This run uses the ASAP7 PDK with modified .lib files. The gates' delay, capacitance and power values were changed, so the results differ from those of the original ASAP7. The other PDK files (.lef, .gds, wire RC) are unchanged.

## src/rtl/serializer_pkg.sv

```systemverilog
// Shared types for the bit serializer front end.
package serializer_pkg;

  typedef enum logic {
    IDLE  = 1'b0,
    SHIFT = 1'b1
  } ser_state_t;

endpackage

```

## src/rtl/word_hold_reg.sv

```systemverilog
// One-word holding register with a full flag. A write fills it, and a take empties it.
module word_hold_reg #(
  parameter int unsigned WIDTH = 8
) (
  input  logic             clk,
  input  logic             rst,
  input  logic             wr_en,
  input  logic [WIDTH-1:0] wr_data,
  input  logic             take,
  output logic [WIDTH-1:0] data,
  output logic             full
);

  always_ff @(posedge clk) begin
    if (!rst) begin
      data <= '0;
      full <= 1'b0;
    end else if (wr_en) begin
      data <= wr_data;
      full <= 1'b1;
    end else if (take) begin
      full <= 1'b0;
    end
  end

endmodule

```

## src/rtl/bit_serializer.sv

```systemverilog
// Parallel-to-serial front end: WIDTH-bit words in over valid/ready, one bit per clock out.
module bit_serializer
  import serializer_pkg::*;
#(
  parameter int unsigned WIDTH     = 8,
  parameter bit          MSB_FIRST = 1'b1,
  parameter bit          IDLE_BIT  = 1'b0
) (
  input  logic             clk,
  input  logic             rst,
  input  logic [WIDTH-1:0] data_in,
  input  logic             load_valid,
  output logic             load_ready,
  output logic             serial_out,
  output logic             serial_valid,
  output logic             frame_done
);

  localparam int unsigned CNT_W = (WIDTH > 2) ? $clog2(WIDTH) : 1;
  localparam logic [CNT_W-1:0] CNT_LAST = CNT_W'(WIDTH - 1);

  ser_state_t       state, state_nxt;
  logic [WIDTH-1:0] sreg, sreg_nxt, sreg_shifted;
  logic [CNT_W-1:0] cnt, cnt_nxt;
  logic [WIDTH-1:0] hold_data;
  logic             hold_full, hold_wr, hold_take;
  logic             accept, last_bit, cur_bit;

  word_hold_reg #(.WIDTH(WIDTH)) u_hold (
    .clk     (clk),
    .rst     (rst),
    .wr_en   (hold_wr),
    .wr_data (data_in),
    .take    (hold_take),
    .data    (hold_data),
    .full    (hold_full)
  );

  // The shift direction follows the bit order so that the outgoing bit always sits at the same end.
  always_comb begin
    if (MSB_FIRST) begin
      sreg_shifted = {sreg[WIDTH-2:0], 1'b0};
      cur_bit      = sreg[WIDTH-1];
    end else begin
      sreg_shifted = {1'b0, sreg[WIDTH-1:1]};
      cur_bit      = sreg[0];
    end
  end

  assign load_ready   = rst && !hold_full;
  assign accept       = load_valid && load_ready;
  assign last_bit     = (state == SHIFT) && (cnt == CNT_LAST);
  assign serial_out   = (state == SHIFT) ? cur_bit : IDLE_BIT;
  assign serial_valid = (state == SHIFT);
  assign frame_done   = last_bit;

  always_ff @(posedge clk) begin
    if (!rst) begin
      state <= IDLE;
      sreg  <= '0;
      cnt   <= '0;
    end else begin
      state <= state_nxt;
      sreg  <= sreg_nxt;
      cnt   <= cnt_nxt;
    end
  end

  // Next-state logic. On the last bit, a held word takes priority over a new word that bypasses the holding register.
  always_comb begin
    state_nxt = state;
    sreg_nxt  = sreg;
    cnt_nxt   = cnt;
    hold_wr   = 1'b0;
    hold_take = 1'b0;
    case (state)
      IDLE: begin
        if (accept) begin
          sreg_nxt  = data_in;
          cnt_nxt   = '0;
          state_nxt = SHIFT;
        end
      end
      SHIFT: begin
        if (!last_bit) begin
          sreg_nxt = sreg_shifted;
          cnt_nxt  = cnt + CNT_W'(1);
          hold_wr  = accept;
        end else if (hold_full) begin
          sreg_nxt  = hold_data;
          hold_take = 1'b1;
          cnt_nxt   = '0;
        end else if (accept) begin
          sreg_nxt = data_in;
          cnt_nxt  = '0;
        end else begin
          cnt_nxt   = '0;
          state_nxt = IDLE;
        end
      end
      default: state_nxt = IDLE;
    endcase
  end

endmodule
```

## config.mk

```make
export PLATFORM = asap7
export DESIGN_NAME = bit_serializer
export DESIGN_NICKNAME = d
export VERILOG_FILES = /design/src/rtl/serializer_pkg.sv /design/src/rtl/word_hold_reg.sv /design/src/rtl/bit_serializer.sv
export SDC_FILE = /design/constraint.sdc
export NUM_CORES = 1
export LEC_CHECK = 0
export ABC_AREA = 1
export BUFFER_PORTS_ARGS = -buffer_cell BUFx2_ASAP7_75t_R
export CAP_MARGIN = 25
export CORE_MARGIN = 1
export CORE_UTILIZATION = 50
export CORNER = WC
export DETAILED_ROUTE_END_ITERATION = 6
export GPL_TIMING_DRIVEN = 1
export MAX_ROUTING_LAYER = M5
export PLACE_DENSITY_LB_ADDON = 0.05
export SYNTH_ARGS = -nofsm -noshare
export SYNTH_HDL_FRONTEND = slang
export SYNTH_HIERARCHICAL = 1
export SYNTH_MINIMUM_KEEP_SIZE = 0
export SYNTH_SLANG_ARGS = --single-unit
export WC_NLDM_LIB_FILES = /design/modified/asap7sc7p5t_AO_RVT_SS_nldm_211120.lib /design/modified/asap7sc7p5t_INVBUF_RVT_SS_nldm_220122.lib /design/modified/asap7sc7p5t_OA_RVT_SS_nldm_211120.lib /design/modified/asap7sc7p5t_SIMPLE_RVT_SS_nldm_211120.lib /design/modified/asap7sc7p5t_SEQ_RVT_SS_nldm_220123.lib
```

## constraint.sdc

```tcl
# times in ps, capacitances in fF
create_clock -name clk -period 442 [get_ports clk]
set_clock_uncertainty 20 [all_clocks]
set_input_delay 44.2 -clock clk [delete_from_list [all_inputs] [get_ports clk]]
set_output_delay 44.2 -clock clk [all_outputs]
set_load 0.5 [all_outputs]
```

## asap7_excerpts/config.mk

```make
# From asap7/config.mk (excerpt)
# The design's config.mk overrides what is set with ?=.
export DONT_USE_CELLS          = *x1p*_ASAP7* *xp*_ASAP7*
export DONT_USE_CELLS          += SDF* ICG*
export IO_PLACER_H             ?= M4
export IO_PLACER_V             ?= M5
export MIN_ROUTING_LAYER       ?= M2
export MIN_CLK_ROUTING_LAYER   ?= M4
export MAX_ROUTING_LAYER       ?= M7
```

## asap7_excerpts/tech.lef

```lef
# From asap7/lef/asap7_tech_1x_201209.lef (excerpt)
LAYER M2
  TYPE ROUTING ;
  DIRECTION HORIZONTAL ;
  WIDTH 0.018 ;
  PITCH 0.045 0.036 ;
END M2
LAYER M3
  TYPE ROUTING ;
  DIRECTION VERTICAL ;
  PITCH 0.036 ;
  WIDTH 0.018 ;
END M3
LAYER M4
  TYPE ROUTING ;
  DIRECTION HORIZONTAL ;
  PITCH 0.048 ;
  WIDTH 0.024 ;
END M4
LAYER M5
  TYPE ROUTING ;
  DIRECTION VERTICAL ;
  PITCH 0.048 ;
  WIDTH 0.024 ;
END M5
LAYER M6
  TYPE ROUTING ;
  DIRECTION HORIZONTAL ;
  PITCH 0.064 ;
  WIDTH 0.032 ;
END M6
LAYER M7
  TYPE ROUTING ;
  DIRECTION VERTICAL ;
  PITCH 0.064 ;
  WIDTH 0.032 ;
  TYPE ROUTING ;
  DIRECTION VERTICAL ;
END M7
# From asap7/lef/asap7sc7p5t_28_R_1x_220121a.lef (excerpt)
SITE asap7sc7p5t
  CLASS CORE ;
  SIZE 0.054 BY 0.270 ;
END asap7sc7p5t
```

## asap7_excerpts/setRC.tcl

```tcl
# From asap7/setRC.tcl (excerpt)
# kohm/um and fF/um, for estimates until the routed wires are extracted.
set_layer_rc -layer M2 -resistance 4.62311E-02 -capacitance 1.84542E-01
set_layer_rc -layer M3 -resistance 3.63251E-02 -capacitance 1.53955E-01
set_layer_rc -layer M4 -resistance 2.03083E-02 -capacitance 1.89434E-01
set_layer_rc -layer M5 -resistance 1.93005E-02 -capacitance 1.71593E-01
set_layer_rc -layer M6 -resistance 1.18619E-02 -capacitance 1.76146E-01
set_layer_rc -layer M7 -resistance 1.25311E-02 -capacitance 1.47030E-01
set_wire_rc -signal -resistance 3.23151E-02 -capacitance 1.73323E-01
set_wire_rc -clock -resistance 5.13971E-02 -capacitance 1.44549E-01
```

## asap7_excerpts/modified/cells.lib

```liberty
/* Modified .lib (not the original ASAP7 values) */
/* Excerpt of the modified library that the flow read. It holds, for a selection of cell families,
   the type with the most instances after synthesis of the first run. Some cells of the worst setup
   path after synthesis of the first run are included. Some of that path's arcs have their delay
   table, with only the index points near the path's slews and loads. Further tables are examples,
   with their first few index points only. All files have the units and conditions of the first.
   Other cells, attributes and tables are omitted. */
/* /design/modified/asap7sc7p5t_AO_RVT_SS_nldm_211120.lib (modified) */
library (asap7sc7p5t_AO_RVT_SS_nldm_211120) {
  delay_model : table_lookup;
  capacitive_load_unit (1,ff);
  leakage_power_unit : "1pW";
  time_unit : "1ps";
  voltage_unit : "1V";
  input_threshold_pct_fall : 50;
  input_threshold_pct_rise : 50;
  nom_voltage : 0.63;
  output_threshold_pct_fall : 50;
  output_threshold_pct_rise : 50;
  slew_lower_threshold_pct_fall : 10;
  slew_lower_threshold_pct_rise : 10;
  slew_upper_threshold_pct_fall : 90;
  slew_upper_threshold_pct_rise : 90;
  lu_table_template (delay_template_7x7_x1) {
    variable_1 : input_net_transition;
    variable_2 : total_output_net_capacitance;
  }
  power_lut_template (power_template_7x7_x1) {
    variable_1 : input_transition_time;
    variable_2 : total_output_net_capacitance;
  }
  cell (AOI21x1_ASAP7_75t_R) {
    area : 0.11664;
    leakage_power () {
      value : 994.824;
    }
    pin (Y) {
      direction : output;
      function : "(!A1 * !B) + (!A2 * !B)";
      timing () {
        related_pin : "A2";
        timing_sense : negative_unate;
        timing_type : combinational;
        cell_rise (delay_template_7x7_x1) {
          index_1 ("5, 10, 20");
          index_2 ("0.36, 0.72");
          values ( \
            "10.1338, 12.0188", \
            "11.2651, 13.1659", \
            "13.3034, 15.2459" \
          );
        }
      }
      internal_power () {
        related_pin : "B";
        when : "(!A1 * !A2)";
        rise_power (power_template_7x7_x1) {
          index_1 ("5, 10, 20");
          index_2 ("0.36, 0.72, 1.44");
          values ( \
            "0.337095, 0.341223, 0.345238", \
            "0.331286, 0.333475, 0.339157", \
            "0.324581, 0.326736, 0.329246" \
          );
        }
      }
    }
    pin (A1) {
      direction : input;
      capacitance : 0.782382;
    }
    pin (A2) {
      direction : input;
      capacitance : 0.672868;
    }
    pin (B) {
      direction : input;
      capacitance : 0.810426;
    }
  }
}
/* /design/modified/asap7sc7p5t_INVBUF_RVT_SS_nldm_220122.lib (modified) */
library (asap7sc7p5t_INVBUF_RVT_SS_nldm_211120) {
  lu_table_template (delay_template_7x7_x1) {
    variable_1 : input_net_transition;
    variable_2 : total_output_net_capacitance;
  }
  cell (BUFx3_ASAP7_75t_R) {
    area : 0.08748;
    pin (Y) {
      direction : output;
      function : "A";
      timing () {
        related_pin : "A";
        timing_sense : positive_unate;
        timing_type : combinational;
        cell_rise (delay_template_7x7_x1) {
          index_1 ("10, 20");
          index_2 ("5.76, 11.52");
          values ( \
            "38.925, 53.4759", \
            "43.2077, 57.7536" \
          );
        }
      }
    }
    pin (A) {
      direction : input;
      capacitance : 0.499551;
    }
  }
  cell (BUFx6f_ASAP7_75t_R) {
    area : 0.1458;
    leakage_power () {
      value : 2885.43;
    }
    pin (Y) {
      direction : output;
      function : "A";
    }
    pin (A) {
      direction : input;
      capacitance : 0.951354;
    }
  }
  cell (INVx1_ASAP7_75t_R) {
    area : 0.04374;
    leakage_power () {
      value : 509.154;
    }
    pin (Y) {
      direction : output;
      function : "!A";
      timing () {
        related_pin : "A";
        timing_sense : negative_unate;
        timing_type : combinational;
        cell_rise (delay_template_7x7_x1) {
          index_1 ("10, 20, 40");
          index_2 ("0.72, 1.44");
          values ( \
            "11.1202, 15.6038", \
            "14.4495, 19.0274", \
            "19.1593, 25.4849" \
          );
        }
      }
    }
    pin (A) {
      direction : input;
      capacitance : 0.503526;
    }
  }
}
/* /design/modified/asap7sc7p5t_OA_RVT_SS_nldm_211120.lib (modified) */
library (asap7sc7p5t_OA_RVT_SS_nldm_211120) {
  lu_table_template (delay_template_7x7_x1) {
    variable_1 : input_net_transition;
    variable_2 : total_output_net_capacitance;
  }
  cell (OAI21x1_ASAP7_75t_R) {
    area : 0.11664;
    leakage_power () {
      value : 859.144;
    }
    pin (Y) {
      direction : output;
      function : "(!A1 * !A2) + (!B)";
      timing () {
        related_pin : "A1";
        timing_sense : negative_unate;
        timing_type : combinational;
        cell_rise (delay_template_7x7_x1) {
          index_1 ("5, 10, 20");
          index_2 ("0.72, 1.44");
          values ( \
            "12.9964, 17.0179", \
            "14.2097, 18.2121", \
            "16.8116, 20.8241" \
          );
        }
      }
    }
    pin (A1) {
      direction : input;
      capacitance : 1.0488;
    }
    pin (A2) {
      direction : input;
      capacitance : 0.891854;
    }
    pin (B) {
      direction : input;
      capacitance : 1.19091;
    }
  }
}
/* /design/modified/asap7sc7p5t_SIMPLE_RVT_SS_nldm_211120.lib (modified) */
library (asap7sc7p5t_SIMPLE_RVT_SS_nldm_211120) {
  lu_table_template (delay_template_7x7_x1) {
    variable_1 : input_net_transition;
    variable_2 : total_output_net_capacitance;
  }
  power_lut_template (power_template_7x7_x1) {
    variable_1 : input_transition_time;
    variable_2 : total_output_net_capacitance;
  }
  cell (AND3x1_ASAP7_75t_R) {
    area : 0.08748;
    leakage_power () {
      value : 572.964;
    }
    pin (Y) {
      direction : output;
      function : "(A * B * C)";
      timing () {
        related_pin : "A";
        timing_sense : positive_unate;
        timing_type : combinational;
        cell_rise (delay_template_7x7_x1) {
          index_1 ("5, 10, 20");
          index_2 ("0.72, 1.44, 2.88");
          values ( \
            "39.4829, 46.6654, 59.126", \
            "40.9732, 48.1134, 60.6096", \
            "44.3895, 51.5506, 64.038" \
          );
        }
      }
    }
    pin (A) {
      direction : input;
      capacitance : 0.449908;
    }
    pin (B) {
      direction : input;
      capacitance : 0.419129;
    }
    pin (C) {
      direction : input;
      capacitance : 0.418481;
    }
  }
  cell (NAND2x1_ASAP7_75t_R) {
    area : 0.08748;
    leakage_power () {
      value : 622.139;
    }
    pin (Y) {
      direction : output;
      function : "(!A) + (!B)";
    }
    pin (A) {
      direction : input;
      capacitance : 0.795413;
    }
    pin (B) {
      direction : input;
      capacitance : 0.795022;
    }
  }
  cell (NAND3x2_ASAP7_75t_R) {
    area : 0.2916;
    pin (Y) {
      direction : output;
      function : "(!A) + (!B) + (!C)";
      timing () {
        related_pin : "A";
        timing_sense : negative_unate;
        timing_type : combinational;
        cell_rise (delay_template_7x7_x1) {
          index_1 ("10, 20");
          index_2 ("5.76, 11.52, 23.04");
          values ( \
            "30.1163, 48.4723, 84.5243", \
            "33.5295, 51.9069, 88.0393" \
          );
        }
      }
    }
    pin (A) {
      direction : input;
      capacitance : 2.12183;
    }
    pin (B) {
      direction : input;
      capacitance : 2.07197;
    }
    pin (C) {
      direction : input;
      capacitance : 1.89739;
    }
  }
  cell (NOR2x1_ASAP7_75t_R) {
    area : 0.08748;
    leakage_power () {
      value : 527.487;
    }
    pin (Y) {
      direction : output;
      function : "(!A * !B)";
      timing () {
        related_pin : "A";
        timing_sense : negative_unate;
        timing_type : combinational;
        cell_fall (delay_template_7x7_x1) {
          index_1 ("80, 160");
          index_2 ("2.88, 5.76");
          values ( \
            "55.5918, 74.04", \
            "77.4255, 102.46" \
          );
        }
      }
      internal_power () {
        related_pin : "B";
        rise_power (power_template_7x7_x1) {
          index_1 ("5, 10");
          index_2 ("0.72, 1.44, 2.88");
          values ( \
            "0.290082, 0.294304, 0.296622", \
            "0.282304, 0.287369, 0.291605" \
          );
        }
      }
    }
    pin (A) {
      direction : input;
      capacitance : 0.752164;
    }
    pin (B) {
      direction : input;
      capacitance : 0.764523;
    }
  }
  cell (OR2x2_ASAP7_75t_R) {
    area : 0.08748;
    pin (Y) {
      direction : output;
      function : "(A) + (B)";
      timing () {
        related_pin : "B";
        timing_sense : positive_unate;
        timing_type : combinational;
        cell_fall (delay_template_7x7_x1) {
          index_1 ("5, 10, 20");
          index_2 ("1.44, 2.88");
          values ( \
            "26.0456, 29.9494", \
            "26.9788, 30.8953", \
            "29.0962, 33.0219" \
          );
        }
      }
    }
    pin (A) {
      direction : input;
      capacitance : 0.331124;
    }
    pin (B) {
      direction : input;
      capacitance : 0.340775;
    }
  }
  cell (OR2x4_ASAP7_75t_R) {
    area : 0.11664;
    leakage_power () {
      value : 2246.26;
    }
    pin (Y) {
      direction : output;
      function : "(A) + (B)";
    }
    pin (A) {
      direction : input;
      capacitance : 0.329672;
    }
    pin (B) {
      direction : input;
      capacitance : 0.34043;
    }
  }
}
/* /design/modified/asap7sc7p5t_SEQ_RVT_SS_nldm_220123.lib (modified) */
library (asap7sc7p5t_SEQ_RVT_SS_nldm_220123) {
  lu_table_template (delay_template_7x7) {
    variable_1 : input_net_transition;
    variable_2 : total_output_net_capacitance;
  }
  power_lut_template (passive_power_template_7x1) {
    variable_1 : input_transition_time;
  }
  cell (DFFHQNx1_ASAP7_75t_R) {
    area : 0.2916;
    leakage_power () {
      value : 1857.46;
    }
    pin (QN) {
      direction : output;
      function : "IQN";
      timing () {
        related_pin : "CLK";
        timing_sense : non_unate;
        timing_type : rising_edge;
        cell_fall (delay_template_7x7) {
          index_1 ("5, 10, 20");
          index_2 ("0.72, 1.44");
          values ( \
            "79.9742, 89.6117", \
            "82.0772, 91.7097", \
            "86.275, 95.9075" \
          );
        }
      }
    }
    pin (CLK) {
      direction : input;
      capacitance : 0.361777;
      internal_power () {
        when : "(!D * !QN)";
        fall_power (passive_power_template_7x1) {
          index_1 ("5, 10, 20");
          values ( \
            "0.595719, 0.592943, 0.587535" \
          );
        }
      }
    }
    pin (D) {
      direction : input;
      capacitance : 0.425028;
    }
    ff (IQN,IQNN) {
      clocked_on : "CLK";
      next_state : "!D";
    }
  }
}
```

Results with the modified .lib:
Use of the excerpt's cells after synthesis of the first run --
Cells by type:
- AOI21x1 | number 29, area 3.383 sq um
- NOR2x1 | number 26, area 2.274 sq um
- INVx1 | number 26, area 1.137 sq um
- DFFHQNx1 | number 21, area 6.124 sq um
- OAI21x1 | number 12, area 1.400 sq um
- NAND2x1 | number 11, area 0.962 sq um
- OR2x4 | number 7, area 0.816 sq um
- BUFx6f | number 3, area 0.437 sq um
- OR2x2 | number 2, area 0.175 sq um
- NAND3x2 | number 1, area 0.292 sq um
- AND3x1 | number 1, area 0.087 sq um
- BUFx3 | number 1, area 0.087 sq um
- other types (11) | number 15, area 1.531 sq um
- all cells | number 155, area 18.706 sq um

Worst setup path after synthesis of the first run, arc by arc --
OpenSTA, ideal clock, no wires.
Launch: path kind reg-to-reg, clock arrival at the launching flip-flop 0.0 ps
Arc by arc:
- DFFHQNx1 | timing arc CLK to QN, edges rise to fall, slew at the input 0.0 ps, load 0.83 fF, cell delay 79.4 ps
- INVx1 | timing arc A to Y, edges fall to rise, slew at the input 37.2 ps, load 0.50 fF, cell delay 16.6 ps
- BUFx3 | timing arc A to Y, edges rise to rise, slew at the input 18.9 ps, load 6.22 fF, cell delay 43.9 ps
- INVx5 | timing arc A to Y, edges rise to fall, slew at the input 40.9 ps, load 5.10 fF, cell delay 19.0 ps
- NAND3x2 | timing arc A to Y, edges fall to rise, slew at the input 19.5 ps, load 9.19 fF, cell delay 44.3 ps
- NOR2x1 | timing arc A to Y, edges rise to fall, slew at the input 82.9 ps, load 4.16 fF, cell delay 64.7 ps
- BUFx12f | timing arc A to Y, edges fall to fall, slew at the input 70.4 ps, load 7.01 fF, cell delay 50.9 ps
- OR2x2 | timing arc B to Y, edges fall to fall, slew at the input 18.9 ps, load 0.67 fF, cell delay 26.8 ps
- AOI21x1 | timing arc A2 to Y, edges fall to rise, slew at the input 10.5 ps, load 0.43 fF, cell delay 11.7 ps
End of the path: arrival 357.3 ps, required time 387.3 ps, slack 29.9 ps

Results with the modified .lib:
==> run_summary.xml, run 1 <==
<?xml version="1.0" encoding="UTF-8"?>
<metrics>
  <group name="outcome">
    <metric name="status" unit="">finished clean</metric>
  </group>
  <group name="synth">
    <metric name="postSynthAreaPerCell" unit="um2">0.121</metric>
    <metric name="synth_commonest_cells" unit="">29 x AOI21x1_ASAP7_75t_R, 26 x INVx1_ASAP7_75t_R, 26 x NOR2x1_ASAP7_75t_R</metric>
    <metric name="synth.yosys.seq_area_share" unit="">0.327</metric>
    <metric name="synth.cell_area" unit="um2">18.7</metric>
    <metric name="netlist-cell-type-count" unit="">23</metric>
    <metric name="postSynthNetCount" unit="">166</metric>
    <metric name="synth_top_flop_cell" unit="">DFFHQNx1_ASAP7_75t_R</metric>
    <metric name="dominant_combinational_cell_family_by_area_after_synthesis" unit="">compound AO/OA/AOI/OAI gates</metric>
    <metric name="synthCells" unit="">155</metric>
    <metric name="synth.top_cell.area_share" unit="">0.327</metric>
    <metric name="share_of_the_synthesized_area_in_compound_gates_ao_oa_aoi_oai" unit="">0.280</metric>
    <metric name="post_synth_and_or_nand_nor_area_fraction" unit="">0.269</metric>
    <metric name="ys_ff_latch" unit="">21</metric>
    <metric name="yosys-top-cells-area" unit="">DFFHQNx1_ASAP7_75t_R 33%, AOI21x1_ASAP7_75t_R 18%, NOR2x1_ASAP7_75t_R 12%</metric>
    <metric name="yosys.area_share.xor_xnor" unit="">0</metric>
    <metric name="ys_async_sr_fraction" unit="">0</metric>
    <metric name="yosysWarnings" unit="">33</metric>
    <metric name="synthAdderAreaFrac" unit="">0</metric>
    <metric name="synth.most_common_cell" unit="">AOI21x1_ASAP7_75t_R</metric>
    <metric name="synthDominantAreaCellType" unit="">DFFHQNx1_ASAP7_75t_R</metric>
  </group>
  <group name="critical_path">
    <metric name="crit_required" unit="ps">485</metric>
    <metric name="path_cells" unit="">INVx1 -&gt; INVx5 -&gt; NAND3x2 -&gt; BUFx3 -&gt; INVx4 -&gt; AOI21x1 -&gt; OAI21x1 -&gt; BUFx2 -&gt; AOI21x1 -&gt; BUFx2</metric>
    <metric name="cp_max_fo" unit="">9</metric>
    <metric name="setup.worst_path.start_class" unit="">flop</metric>
    <metric name="cp_data_arrival_time" unit="ps">465</metric>
    <metric name="setup.worst_path.end_class" unit="">flop</metric>
    <metric name="setup.worst_path.class" unit="">reg -&gt; reg</metric>
    <metric name="crit_path_max_incr_delay" unit="ps">102</metric>
    <metric name="setup.worst_path.start" unit="">u_hold/full</metric>
    <metric name="ff2ff_setup_slack" unit="ps">20</metric>
    <metric name="crit_slowest_cell" unit="">DFFHQNx1_ASAP7_75t_R</metric>
    <metric name="worst_r2r_startpoint" unit="">u_hold/full</metric>
  </group>
  <group name="layout">
    <metric name="diodes" unit="">0</metric>
    <metric name="multiInputGateArea" unit="um2">10.3</metric>
    <metric name="register_area" unit="um2">6.12</metric>
    <metric name="final_cell_area" unit="um2">22.2</metric>
    <metric name="nFillCells" unit="">234</metric>
    <metric name="area_growth" unit="%">18.9</metric>
    <metric name="final_cells" unit="">235</metric>
    <metric name="drive_above_1_share" unit="">0.304</metric>
    <metric name="fin_nets" unit="">203</metric>
    <metric name="layout.core_utilization" unit="">0.619</metric>
  </group>
  <group name="cts">
    <metric name="cts_inserted_buffers" unit="">3</metric>
    <metric name="cts_tree" unit="">built</metric>
    <metric name="cts_buffer_depth" unit="">2</metric>
    <metric name="postCtsHoldBufs" unit="">20</metric>
    <metric name="cts.reportedPaths.clkPinSlew" unit="ps">58</metric>
    <metric name="clk_root_buffer_cell" unit="">BUFx2_ASAP7_75t_R</metric>
    <metric name="insertion_delay" unit="ps">77</metric>
    <metric name="clock_tree.htree_level_count" unit="">1</metric>
    <metric name="postCtsSetupRepairBufs" unit="">0</metric>
    <metric name="cts.sink_count" unit="">21</metric>
    <metric name="ctsResizeCount" unit="">0</metric>
  </group>
  <group name="sta">
    <metric name="grt_setup_unrepaired" unit="">no</metric>
    <metric name="worst_margin_slew" unit="ps">133</metric>
    <metric name="fin_tns_setup" unit="ps">0</metric>
    <metric name="max-slew-margin-rel" unit="">0.583</metric>
    <metric name="final_critical_path_setup_slack" unit="ps">20.2</metric>
    <metric name="timing.final.setup_violations" unit="">0</metric>
    <metric name="period_share" unit="">0.954</metric>
    <metric name="timing.final.hold_violations" unit="">0</metric>
    <metric name="min_period" unit="ps">422</metric>
    <metric name="report.final.slew_viol_count" unit="">0</metric>
    <metric name="hold_slack" unit="ps">13.1</metric>
    <metric name="maximum_achievable_frequency" unit="MHz">2370</metric>
  </group>
  <group name="worst_hold_path">
    <metric name="min-delay-start" unit="">rst</metric>
    <metric name="hold_path_class" unit="">in -&gt; reg</metric>
  </group>
  <group name="power_and_ir_drop">
    <metric name="powerDensity" unit="nW/um2">4850</metric>
    <metric name="clock_power_share" unit="">0.179</metric>
    <metric name="cell_internal_pwr" unit="mW">0.0825</metric>
    <metric name="total_power" unit="mW">0.108</metric>
    <metric name="worst_voltage_drop_across_the_vdd_grid" unit="V">0.00133</metric>
    <metric name="power.sequential.fraction" unit="">0.601</metric>
    <metric name="power_leakage" unit="nW">144</metric>
    <metric name="switching_share_of_total_power" unit="">0.234</metric>
    <metric name="logic_pwr_share" unit="">0.220</metric>
    <metric name="net_switching_power" unit="mW">0.0253</metric>
  </group>
  <group name="place">
    <metric name="gpl.final_weighted_congestion" unit="">0.491</metric>
    <metric name="post-dp-hpwl" unit="um">229</metric>
    <metric name="place_inst" unit="">211</metric>
    <metric name="dpl-instance-area" unit="um2">20.5</metric>
    <metric name="buffer_ports.inserted" unit="">14</metric>
    <metric name="dp_slack" unit="ps">80.5</metric>
  </group>
  <group name="floorplan">
    <metric name="io-pin-count" unit="">15</metric>
    <metric name="core_box_area" unit="um2">35.9</metric>
    <metric name="std_cell_rows" unit="">22</metric>
    <metric name="die_x" unit="um">8.12</metric>
    <metric name="floorplan.die.height" unit="um">8.12</metric>
    <metric name="die_area" unit="um2">65.9</metric>
    <metric name="initial_standard_cell_utilization_of_the_core" unit="">0.521</metric>
  </group>
  <group name="grt">
    <metric name="number_of_global_route_vias_before_repair" unit="">1311</metric>
    <metric name="global_route.usage.total" unit="">0.0837</metric>
    <metric name="grt_pass1_wl" unit="um">548</metric>
    <metric name="grt_start_max_net_pins" unit="">18</metric>
    <metric name="grt_overflow_total" unit="">0</metric>
  </group>
  <group name="detailed_routing">
    <metric name="drc" unit="">0</metric>
    <metric name="detailedRoute.firstIterationViolations" unit="">8</metric>
    <metric name="routed-via-count" unit="">1280</metric>
    <metric name="detail_route.wirelength" unit="um">310</metric>
    <metric name="drt-wirelength-per-cell" unit="um">1.32</metric>
    <metric name="drtPass1Iterations" unit="">3</metric>
    <metric name="postRouteAntennaNets" unit="">0</metric>
    <metric name="routed_via_density" unit="">5.45</metric>
  </group>
  <group name="flow_run">
    <metric name="max-cap-violations" unit="">0</metric>
  </group>
</metrics>
[final timing paths]
check,endpoint,cells past startpoint
max reg2reg,sreg[4],10
min reg2reg,u_hold/full,2
max,sreg[4],10
min,sreg[1],4
[layout make-up]
cell class,instances,area share
Sequential cell,21,0.275
Multi-Input combinational cell,98,0.461
Clock buffer,4,0.0131
Tap cell,44,0.0577
Inverter,30,0.0655
Timing Repair Buffer,38,0.127
[critical path: cells and delay by family (launching register included)]
kind            cells  cell delay, ps
simple gates        1              20
flops               1             102
compound gates      3              52
buf+inv             6             211
[cells by family (layout without fill, tap and decap cells)]
kind of cell / Yosys count / after routing
AO/OA/AOI/OAI: 46 / 46
buffers and inverters: 36 / 72
flip-flops: 21 / 21
AND/OR/NAND/NOR: 52 / 52
[flip-flops by register name, summed over array words and instances, names as in the netlist]
register	count
u_hold/full	1
cnt	3
serial_valid	1
u_hold/data	8
sreg	8
[power groups by stage]
stage          Combinational [mW]  Clock (mW)  Sequential (mW)
5_1_grt                    0.0251      0.0207           0.0652
4_1_cts                    0.0238      0.0196           0.0650
3_3_place_gp               0.0212           0           0.0674
2_1_floorplan              0.0188           0           0.0668
3_5_place_dp               0.0213           0           0.0675
6_report                   0.0238      0.0193           0.0649
[per-layer routing]
layer	track usage	routed length [um]	part of all wire
M2	0.143	125	0.40
M4	0.0119	16	0.052
M5	0.0229	11	0.035
M7	-	0	0
M3	0.133	157	0.51
M6	-	0	0
[layout by cell type, fill, tap and decap left out, drive strengths merged]
master / n
OR2: 9
OR4: 1
DFFHQN: 21
NAND3: 1
NAND2: 11
NOR2: 27
OAI21: 12
INV: 30
OR3: 2
AO21: 4
AOI21: 29
BUF: 42
AND3: 1
OA21: 1
No activity file was read; power rests on OpenSTA's default activity.
==> run 2: changes to the inputs <==
- CORE_MARGIN: 1 -> 1.5
- CORE_UTILIZATION: 50 -> 35
- RECOVER_POWER: not set -> 25
Results with the modified .lib:
==> run 2 against run 1 <==
- via count up 0.78%
- global-route usage fell by 3.0 points
- critical path type is now reg -> out
- flip-flop and latch count stayed put
- non-clock buffer count grew 1
- combinational power is essentially flat
==> run_summary.xml, run 2 (synthesis results as in run 1) <==
<?xml version="1.0" encoding="UTF-8"?>
<metrics>
  <group name="cts">
    <metric name="cts.reportedPaths.clkPinSlew" unit="ps">59</metric>
    <metric name="ctsResizeCount" unit="">0</metric>
    <metric name="cts_inserted_buffers" unit="">3</metric>
    <metric name="clk_root_buffer_cell" unit="">BUFx2_ASAP7_75t_R</metric>
    <metric name="cts_buffer_depth" unit="">2</metric>
    <metric name="clock_tree.htree_level_count" unit="">1</metric>
    <metric name="insertion_delay" unit="ps">77</metric>
    <metric name="cts_tree" unit="">built</metric>
    <metric name="cts.sink_count" unit="">21</metric>
  </group>
  <group name="power_and_ir_drop">
    <metric name="power_leakage" unit="nW">144</metric>
    <metric name="powerDensity" unit="nW/um2">4820</metric>
    <metric name="worst_voltage_drop_across_the_vdd_grid" unit="V">0.00103</metric>
  </group>
  <group name="critical_path">
    <metric name="cp_data_arrival_time" unit="ps">344</metric>
    <metric name="crit_required" unit="ps">378</metric>
    <metric name="setup.worst_path.start_class" unit="">flop</metric>
    <metric name="cp_max_fo" unit="">7</metric>
    <metric name="setup.worst_path.class" unit="">reg -&gt; out</metric>
    <metric name="setup.worst_path.end_class" unit="">primary output</metric>
  </group>
  <group name="layout">
    <metric name="final_cell_mix" unit="">38 x BUFx2_ASAP7_75t_R, 29 x AOI21x1_ASAP7_75t_R, 27 x INVx1_ASAP7_75t_R</metric>
    <metric name="top_regs" unit="">sreg: 8 flops, u_hold/data: 8 flops, cnt: 3 flops</metric>
    <metric name="layout.core_utilization" unit="">0.438</metric>
    <metric name="drive_above_1_share" unit="">0.297</metric>
    <metric name="final_cell_area" unit="um2">22.4</metric>
    <metric name="final_cells" unit="">244</metric>
    <metric name="fin_nets" unit="">204</metric>
    <metric name="nFillCells" unit="">315</metric>
    <metric name="diodes" unit="">0</metric>
    <metric name="area_growth" unit="%">19.9</metric>
    <metric name="layout_commonest_cell" unit="">BUFx2_ASAP7_75t_R</metric>
  </group>
  <group name="detailed_routing">
    <metric name="routed-wl-m3" unit="um">159</metric>
    <metric name="drt-wirelength-per-cell" unit="um">1.36</metric>
    <metric name="detailroute.wirelength.m4" unit="um">13</metric>
    <metric name="postRouteAntennaNets" unit="">0</metric>
    <metric name="routed-via-count" unit="">1290</metric>
    <metric name="detail_route.wirelength" unit="um">333</metric>
    <metric name="routed_via_density" unit="">5.29</metric>
    <metric name="routedLengthm2" unit="um">145</metric>
    <metric name="detailedRoute.firstIterationViolations" unit="">6</metric>
    <metric name="drtPass1Iterations" unit="">2</metric>
    <metric name="drc" unit="">0</metric>
  </group>
  <group name="grt">
    <metric name="global_route.usage.total" unit="">0.0534</metric>
    <metric name="number_of_global_route_vias_before_repair" unit="">1317</metric>
    <metric name="grt_overflow_total" unit="">0</metric>
    <metric name="grt_start_max_net_pins" unit="">12</metric>
    <metric name="grt_pass1_wl" unit="um">577</metric>
  </group>
  <group name="place">
    <metric name="place_inst" unit="">220</metric>
    <metric name="post-dp-hpwl" unit="um">262</metric>
    <metric name="gpl.final_weighted_congestion" unit="">0.512</metric>
    <metric name="dpl-instance-area" unit="um2">20.8</metric>
    <metric name="buffer_ports.inserted" unit="">14</metric>
    <metric name="dp_slack" unit="ps">75.4</metric>
  </group>
  <group name="sta">
    <metric name="period_share" unit="">0.924</metric>
    <metric name="grt_setup_unrepaired" unit="">no</metric>
    <metric name="timing.final.setup_violations" unit="">0</metric>
    <metric name="report.final.slew_viol_count" unit="">0</metric>
    <metric name="worst_margin_slew" unit="ps">138</metric>
    <metric name="timing.final.hold_violations" unit="">0</metric>
    <metric name="min_period" unit="ps">408</metric>
    <metric name="fin_tns_setup" unit="ps">0</metric>
    <metric name="max-slew-margin-rel" unit="">0.569</metric>
    <metric name="final_critical_path_setup_slack" unit="ps">33.7</metric>
    <metric name="maximum_achievable_frequency" unit="MHz">2450</metric>
  </group>
  <group name="floorplan">
    <metric name="die_x" unit="um">10.3</metric>
    <metric name="die_area" unit="um2">106</metric>
    <metric name="io-pin-count" unit="">15</metric>
    <metric name="std_cell_rows" unit="">26</metric>
    <metric name="initial_standard_cell_utilization_of_the_core" unit="">0.366</metric>
    <metric name="floorplan.die.height" unit="um">10.3</metric>
    <metric name="core_box_area" unit="um2">51.2</metric>
  </group>
  <group name="outcome">
    <metric name="status" unit="">finished clean</metric>
  </group>
  <group name="flow_run">
    <metric name="max-cap-violations" unit="">0</metric>
  </group>
  <group name="worst_hold_path">
    <metric name="hold_path_class" unit="">in -&gt; reg</metric>
  </group>
</metrics>
## run 2: cell count changes in the layout (fill, tap and decap cells not counted)
cell and change:
BUFx3_ASAP7_75t_R +1, INVx1_ASAP7_75t_R +1, INVx2_ASAP7_75t_R -1, NAND3x1_ASAP7_75t_R +1, NAND3x2_ASAP7_75t_R -1
## run 2: final cells by class
class	instances	area (um2)	share of cell area
Clock buffer	4	0.292	0.0130
Inverter	30	1.44	0.0644
Multi-Input combinational cell	98	10.1	0.452
Sequential cell	21	6.12	0.273
Tap cell	52	1.52	0.0676
Timing Repair Buffer	39	2.92	0.130
## run 2: path summary, 6_finish.rpt
kind / end / from / depth (start not counted) / slack (ps)
max: serial_valid / serial_valid / 2 / 34
min: sreg[1] / rst / 4 / 6
max reg2reg: u_hold/data[3] / u_hold/full / 7 / 38
min reg2reg: u_hold/full / u_hold/full / 2 / 74
## run 2: metrics by stage
| step | hold WS, ps | total power [mW] |
|---|---|---|
| 2_1_floorplan | 27.1 | 0.0857 |
| 3_3_place_gp | 60.6 | 0.0891 |
| 3_5_place_dp | 60.9 | 0.0891 |
| 4_1_cts | 6.82 | 0.109 |
| 5_1_grt | 2.85 | 0.112 |
| 6_report | 6.25 | 0.108 |
## run 2: metal layers
metal  global-route usage  up-vias  share of wire
M1                      -      555              -
M2                 0.0894      681           0.44
M3                 0.0808       40           0.48
M4                 0.0115       14          0.039
M5                 0.0177        0          0.042
M6                      -        0              0
M7                      -        -              0
## run 2: power by group
part | switching (mW) | internal, mW
clock network | 0.0122 | 0.00724
registers | 0.00211 | 0.0628
logic | 0.0111 | 0.0125
## run 2: what timing repair did
| item | in CTS | in global routing |
|---|---|---|
| hold buffers | 20 | 0 |
| setup buffers | 0 | 0 |
| setup endpoints to repair | 0 | 0 |
| endpoints found under the hold margin | 18 | 0 |
## run 2: worst max-delay path: stages, from the launching register on
cell,delay (ps)
DFFHQNx1_ASAP7_75t_R,140
INVx1_ASAP7_75t_R,72
BUFx2_ASAP7_75t_R,55
==> run 3: changes to the inputs <==
- ABC_AREA: 1 -> 0
Results with the modified .lib:
==> run 3 against run 2 <==
- synthesized cell count shrank 3.2%
- register-to-register slack got worse by 25 ps
- largest cell class unchanged
- largest power group unchanged
- cell area fell by 0.19%
- flip-flop and latch count unchanged
- clock power grew 45%
- area after synthesis shrank 0.24%
- critical path depth increased by 5
- via count grew 3.6%
- critical endpoint is now u_hold/data[0]
==> run_summary.xml, run 3 <==
<?xml version="1.0" encoding="UTF-8"?>
<metrics>
  <group name="outcome">
    <metric name="status" unit="">finished clean</metric>
  </group>
  <group name="detailed_routing">
    <metric name="detail_route.wirelength" unit="um">370</metric>
    <metric name="detailroute.wirelength.m4" unit="um">16</metric>
    <metric name="routed-wl-m3" unit="um">178</metric>
    <metric name="routed-via-count" unit="">1336</metric>
    <metric name="drtPass1Iterations" unit="">2</metric>
    <metric name="routed_via_density" unit="">5.81</metric>
    <metric name="postRouteAntennaNets" unit="">0</metric>
    <metric name="drt-wirelength-per-cell" unit="um">1.61</metric>
    <metric name="drc" unit="">0</metric>
    <metric name="routedLengthm2" unit="um">162</metric>
    <metric name="detailedRoute.firstIterationViolations" unit="">5</metric>
  </group>
  <group name="synth">
    <metric name="synth.most_common_cell" unit="">INVx1_ASAP7_75t_R</metric>
    <metric name="netlist-cell-type-count" unit="">28</metric>
    <metric name="yosys-top-cells-area" unit="">DFFHQNx1_ASAP7_75t_R 33%, OA21x2_ASAP7_75t_R 10%, NOR2x1_ASAP7_75t_R 6.1%</metric>
    <metric name="synthCells" unit="">150</metric>
    <metric name="synth_commonest_cells" unit="">22 x INVx1_ASAP7_75t_R, 21 x DFFHQNx1_ASAP7_75t_R, 19 x OA21x2_ASAP7_75t_R</metric>
    <metric name="synth_top_flop_cell" unit="">DFFHQNx1_ASAP7_75t_R</metric>
    <metric name="yosysWarnings" unit="">33</metric>
    <metric name="synth.top_cell.area_share" unit="">0.328</metric>
    <metric name="postSynthNetCount" unit="">161</metric>
    <metric name="ys_async_sr_fraction" unit="">0</metric>
    <metric name="synth.cell_area" unit="um2">18.7</metric>
    <metric name="synthDominantAreaCellType" unit="">DFFHQNx1_ASAP7_75t_R</metric>
    <metric name="postSynthAreaPerCell" unit="um2">0.124</metric>
    <metric name="ys_ff_latch" unit="">21</metric>
    <metric name="synth.yosys.seq_area_share" unit="">0.328</metric>
  </group>
  <group name="place">
    <metric name="post-dp-hpwl" unit="um">278</metric>
    <metric name="place_inst" unit="">210</metric>
    <metric name="gpl.final_weighted_congestion" unit="">0.541</metric>
    <metric name="buffer_ports.inserted" unit="">14</metric>
    <metric name="dpl-instance-area" unit="um2">20.6</metric>
  </group>
  <group name="sta">
    <metric name="fin_tns_setup" unit="ps">0</metric>
    <metric name="worst_margin_slew" unit="ps">79.4</metric>
    <metric name="report.final.slew_viol_count" unit="">0</metric>
    <metric name="period_share" unit="">0.970</metric>
    <metric name="max-slew-margin-rel" unit="">0.752</metric>
    <metric name="timing.final.setup_violations" unit="">0</metric>
    <metric name="min_period" unit="ps">429</metric>
    <metric name="maximum_achievable_frequency" unit="MHz">2330</metric>
    <metric name="timing.final.hold_violations" unit="">0</metric>
  </group>
  <group name="layout">
    <metric name="final_cell_area" unit="um2">22.4</metric>
    <metric name="register_area" unit="um2">6.12</metric>
    <metric name="layout.core_utilization" unit="">0.437</metric>
    <metric name="final_cell_mix" unit="">25 x BUFx2_ASAP7_75t_R, 22 x INVx1_ASAP7_75t_R, 21 x DFFHQNx1_ASAP7_75t_R</metric>
    <metric name="final_cells" unit="">230</metric>
    <metric name="nFillCells" unit="">284</metric>
    <metric name="layout_commonest_cell" unit="">BUFx2_ASAP7_75t_R</metric>
    <metric name="drive_above_1_share" unit="">0.500</metric>
    <metric name="diodes" unit="">0</metric>
    <metric name="multiInputGateArea" unit="um2">10.2</metric>
    <metric name="fin_nets" unit="">190</metric>
    <metric name="top_regs" unit="">sreg: 8 flops, u_hold/data: 8 flops, cnt: 3 flops</metric>
    <metric name="area_growth" unit="%">19.9</metric>
  </group>
  <group name="power_and_ir_drop">
    <metric name="switching_share_of_total_power" unit="">0.209</metric>
    <metric name="power.sequential.fraction" unit="">0.537</metric>
    <metric name="powerDensity" unit="nW/um2">5370</metric>
    <metric name="cell_internal_pwr" unit="mW">0.0949</metric>
    <metric name="power_leakage" unit="nW">148</metric>
    <metric name="worst_voltage_drop_across_the_vdd_grid" unit="V">0.00138</metric>
    <metric name="net_switching_power" unit="mW">0.0251</metric>
    <metric name="logic_pwr_share" unit="">0.229</metric>
    <metric name="clock_power_share" unit="">0.234</metric>
  </group>
  <group name="flow_run">
    <metric name="max-cap-violations" unit="">0</metric>
  </group>
  <group name="grt">
    <metric name="grt_start_max_net_pins" unit="">19</metric>
    <metric name="number_of_global_route_vias_before_repair" unit="">1306</metric>
    <metric name="grt_overflow_total" unit="">0</metric>
    <metric name="global_route.usage.total" unit="">0.0567</metric>
    <metric name="grt_pass1_wl" unit="um">609</metric>
  </group>
  <group name="cts">
    <metric name="cts_buffer_depth" unit="">2</metric>
    <metric name="clock_tree.htree_level_count" unit="">1</metric>
    <metric name="clk_root_buffer_cell" unit="">BUFx2_ASAP7_75t_R</metric>
    <metric name="cts.reportedPaths.clkPinSlew" unit="ps">67</metric>
    <metric name="cts_tree" unit="">built</metric>
    <metric name="cts.sink_count" unit="">21</metric>
    <metric name="cts_inserted_buffers" unit="">3</metric>
    <metric name="insertion_delay" unit="ps">81</metric>
  </group>
  <group name="floorplan">
    <metric name="initial_standard_cell_utilization_of_the_core" unit="">0.365</metric>
    <metric name="std_cell_rows" unit="">26</metric>
    <metric name="io-pin-count" unit="">15</metric>
    <metric name="floorplan.die.height" unit="um">10.3</metric>
    <metric name="core_box_area" unit="um2">51.2</metric>
    <metric name="die_area" unit="um2">106</metric>
    <metric name="die_x" unit="um">10.3</metric>
  </group>
  <group name="worst_hold_path">
    <metric name="hold-path-cell-count" unit="">3</metric>
    <metric name="min-delay-start" unit="">data_in[5]</metric>
    <metric name="hold_path_class" unit="">in -&gt; reg</metric>
    <metric name="hold-path-endpoint" unit="">u_hold/data[5]</metric>
  </group>
  <group name="critical_path">
    <metric name="cp_data_arrival_time" unit="ps">469</metric>
    <metric name="path_cells" unit="">BUFx3 -&gt; BUFx3 -&gt; NOR3x1 -&gt; NOR2x1 -&gt; AND2x6 -&gt; AND2x2 -&gt; OA21x2</metric>
    <metric name="ff2ff_setup_slack" unit="ps">13</metric>
    <metric name="crit_required" unit="ps">482</metric>
    <metric name="setup.worst_path.class" unit="">reg -&gt; reg</metric>
    <metric name="worst_r2r_startpoint" unit="">cnt[1]</metric>
    <metric name="cp_max_fo" unit="">17</metric>
    <metric name="crit-reg2reg-capture" unit="">u_hold/data[0]</metric>
    <metric name="setup.worst_path.start_class" unit="">flop</metric>
    <metric name="critical-path-top-cell-by-count" unit="">BUFx3_ASAP7_75t_R</metric>
    <metric name="depth_of_the_worst_register_to_register_path" unit="">7</metric>
    <metric name="setup.worst_path.end_class" unit="">flop</metric>
    <metric name="crit_slowest_cell" unit="">DFFHQNx1_ASAP7_75t_R</metric>
    <metric name="crit_path_max_incr_delay" unit="ps">108</metric>
  </group>
</metrics>
==> run 3: cell families after synthesis <==
group | Yosys count | share of synthesized area
compound gates | 48 | 0.320
simple gates | 43 | 0.220
flops | 21 | 0.328
buf+inv | 38 | 0.132
==> run 3: timing repair <==
item	4_1_cts	5_1_grt
hold buffers	7	1
pin swaps	0	1
hold endpoints to repair	8	1
endpoints found under the setup margin	1	2
gates cloned	0	0
setup buffers	2	6
gates resized for setup	1	3
==> run 3: cell type report <==
cell class,instances,area share
Timing Repair Buffer,37,0.130
Inverter,25,0.0521
Tap cell,52,0.0678
Clock buffer,4,0.0215
Multi-Input combinational cell,91,0.455
Sequential cell,21,0.274
==> run 3: worst max path at each step <==
stage	start	endpoint	slack, ps
floorplan	u_hold/full	u_hold/data[5]	0.7
global placement	cnt[2]	u_hold/data[6]	53
detailed placement	cnt[2]	u_hold/data[6]	51
CTS	cnt[0]	frame_done	6
global route	cnt[1]	u_hold/data[0]	-5
finish	cnt[1]	u_hold/data[0]	13
==> run 3: power by group through the flow <==
| stage | sequential [mW] | clock (mW) | combinational [mW] |
|---|---|---|---|
| after floorplan | 0.0667 | 0 | 0.0218 |
| after global placement | 0.0672 | 0 | 0.0243 |
| after detailed placement | 0.0671 | 0 | 0.0244 |
| after CTS | 0.0646 | 0.0285 | 0.0258 |
| after global routing | 0.0648 | 0.0300 | 0.0288 |
| final | 0.0646 | 0.0281 | 0.0275 |
==> run 3: per-layer routing <==
metal / vias up / track usage / share of wire
M5: 0 / 0.0104 / 0.032
M7: - / - / 0
M4: 13 / 0.0167 / 0.043
M3: 39 / 0.0874 / 0.48
M2: 719 / 0.0966 / 0.44
M6: 0 / - / 0
M1: 565 / - / -
==> run 3: per-stage QoR <==
step           total power [mW]  hold WS (ps)  worst slack [ps]
2_1_floorplan            0.0884          64.5             0.664
3_3_place_gp             0.0914          85.2              53.5
3_5_place_dp             0.0915          84.6              51.4
4_1_cts                   0.119          1.32              5.69
5_1_grt                   0.124          2.18             -4.74
6_report                  0.120          6.31              13.1
==> run 3: worst max-delay path, delay by kind of cell (launching register included) <==
family                 cells  cell delay, ps
and+or+nand+nor            4             188
AOI/OAI and AO/OA          1              26
buffers and inverters      2              64
DFF                        1             108
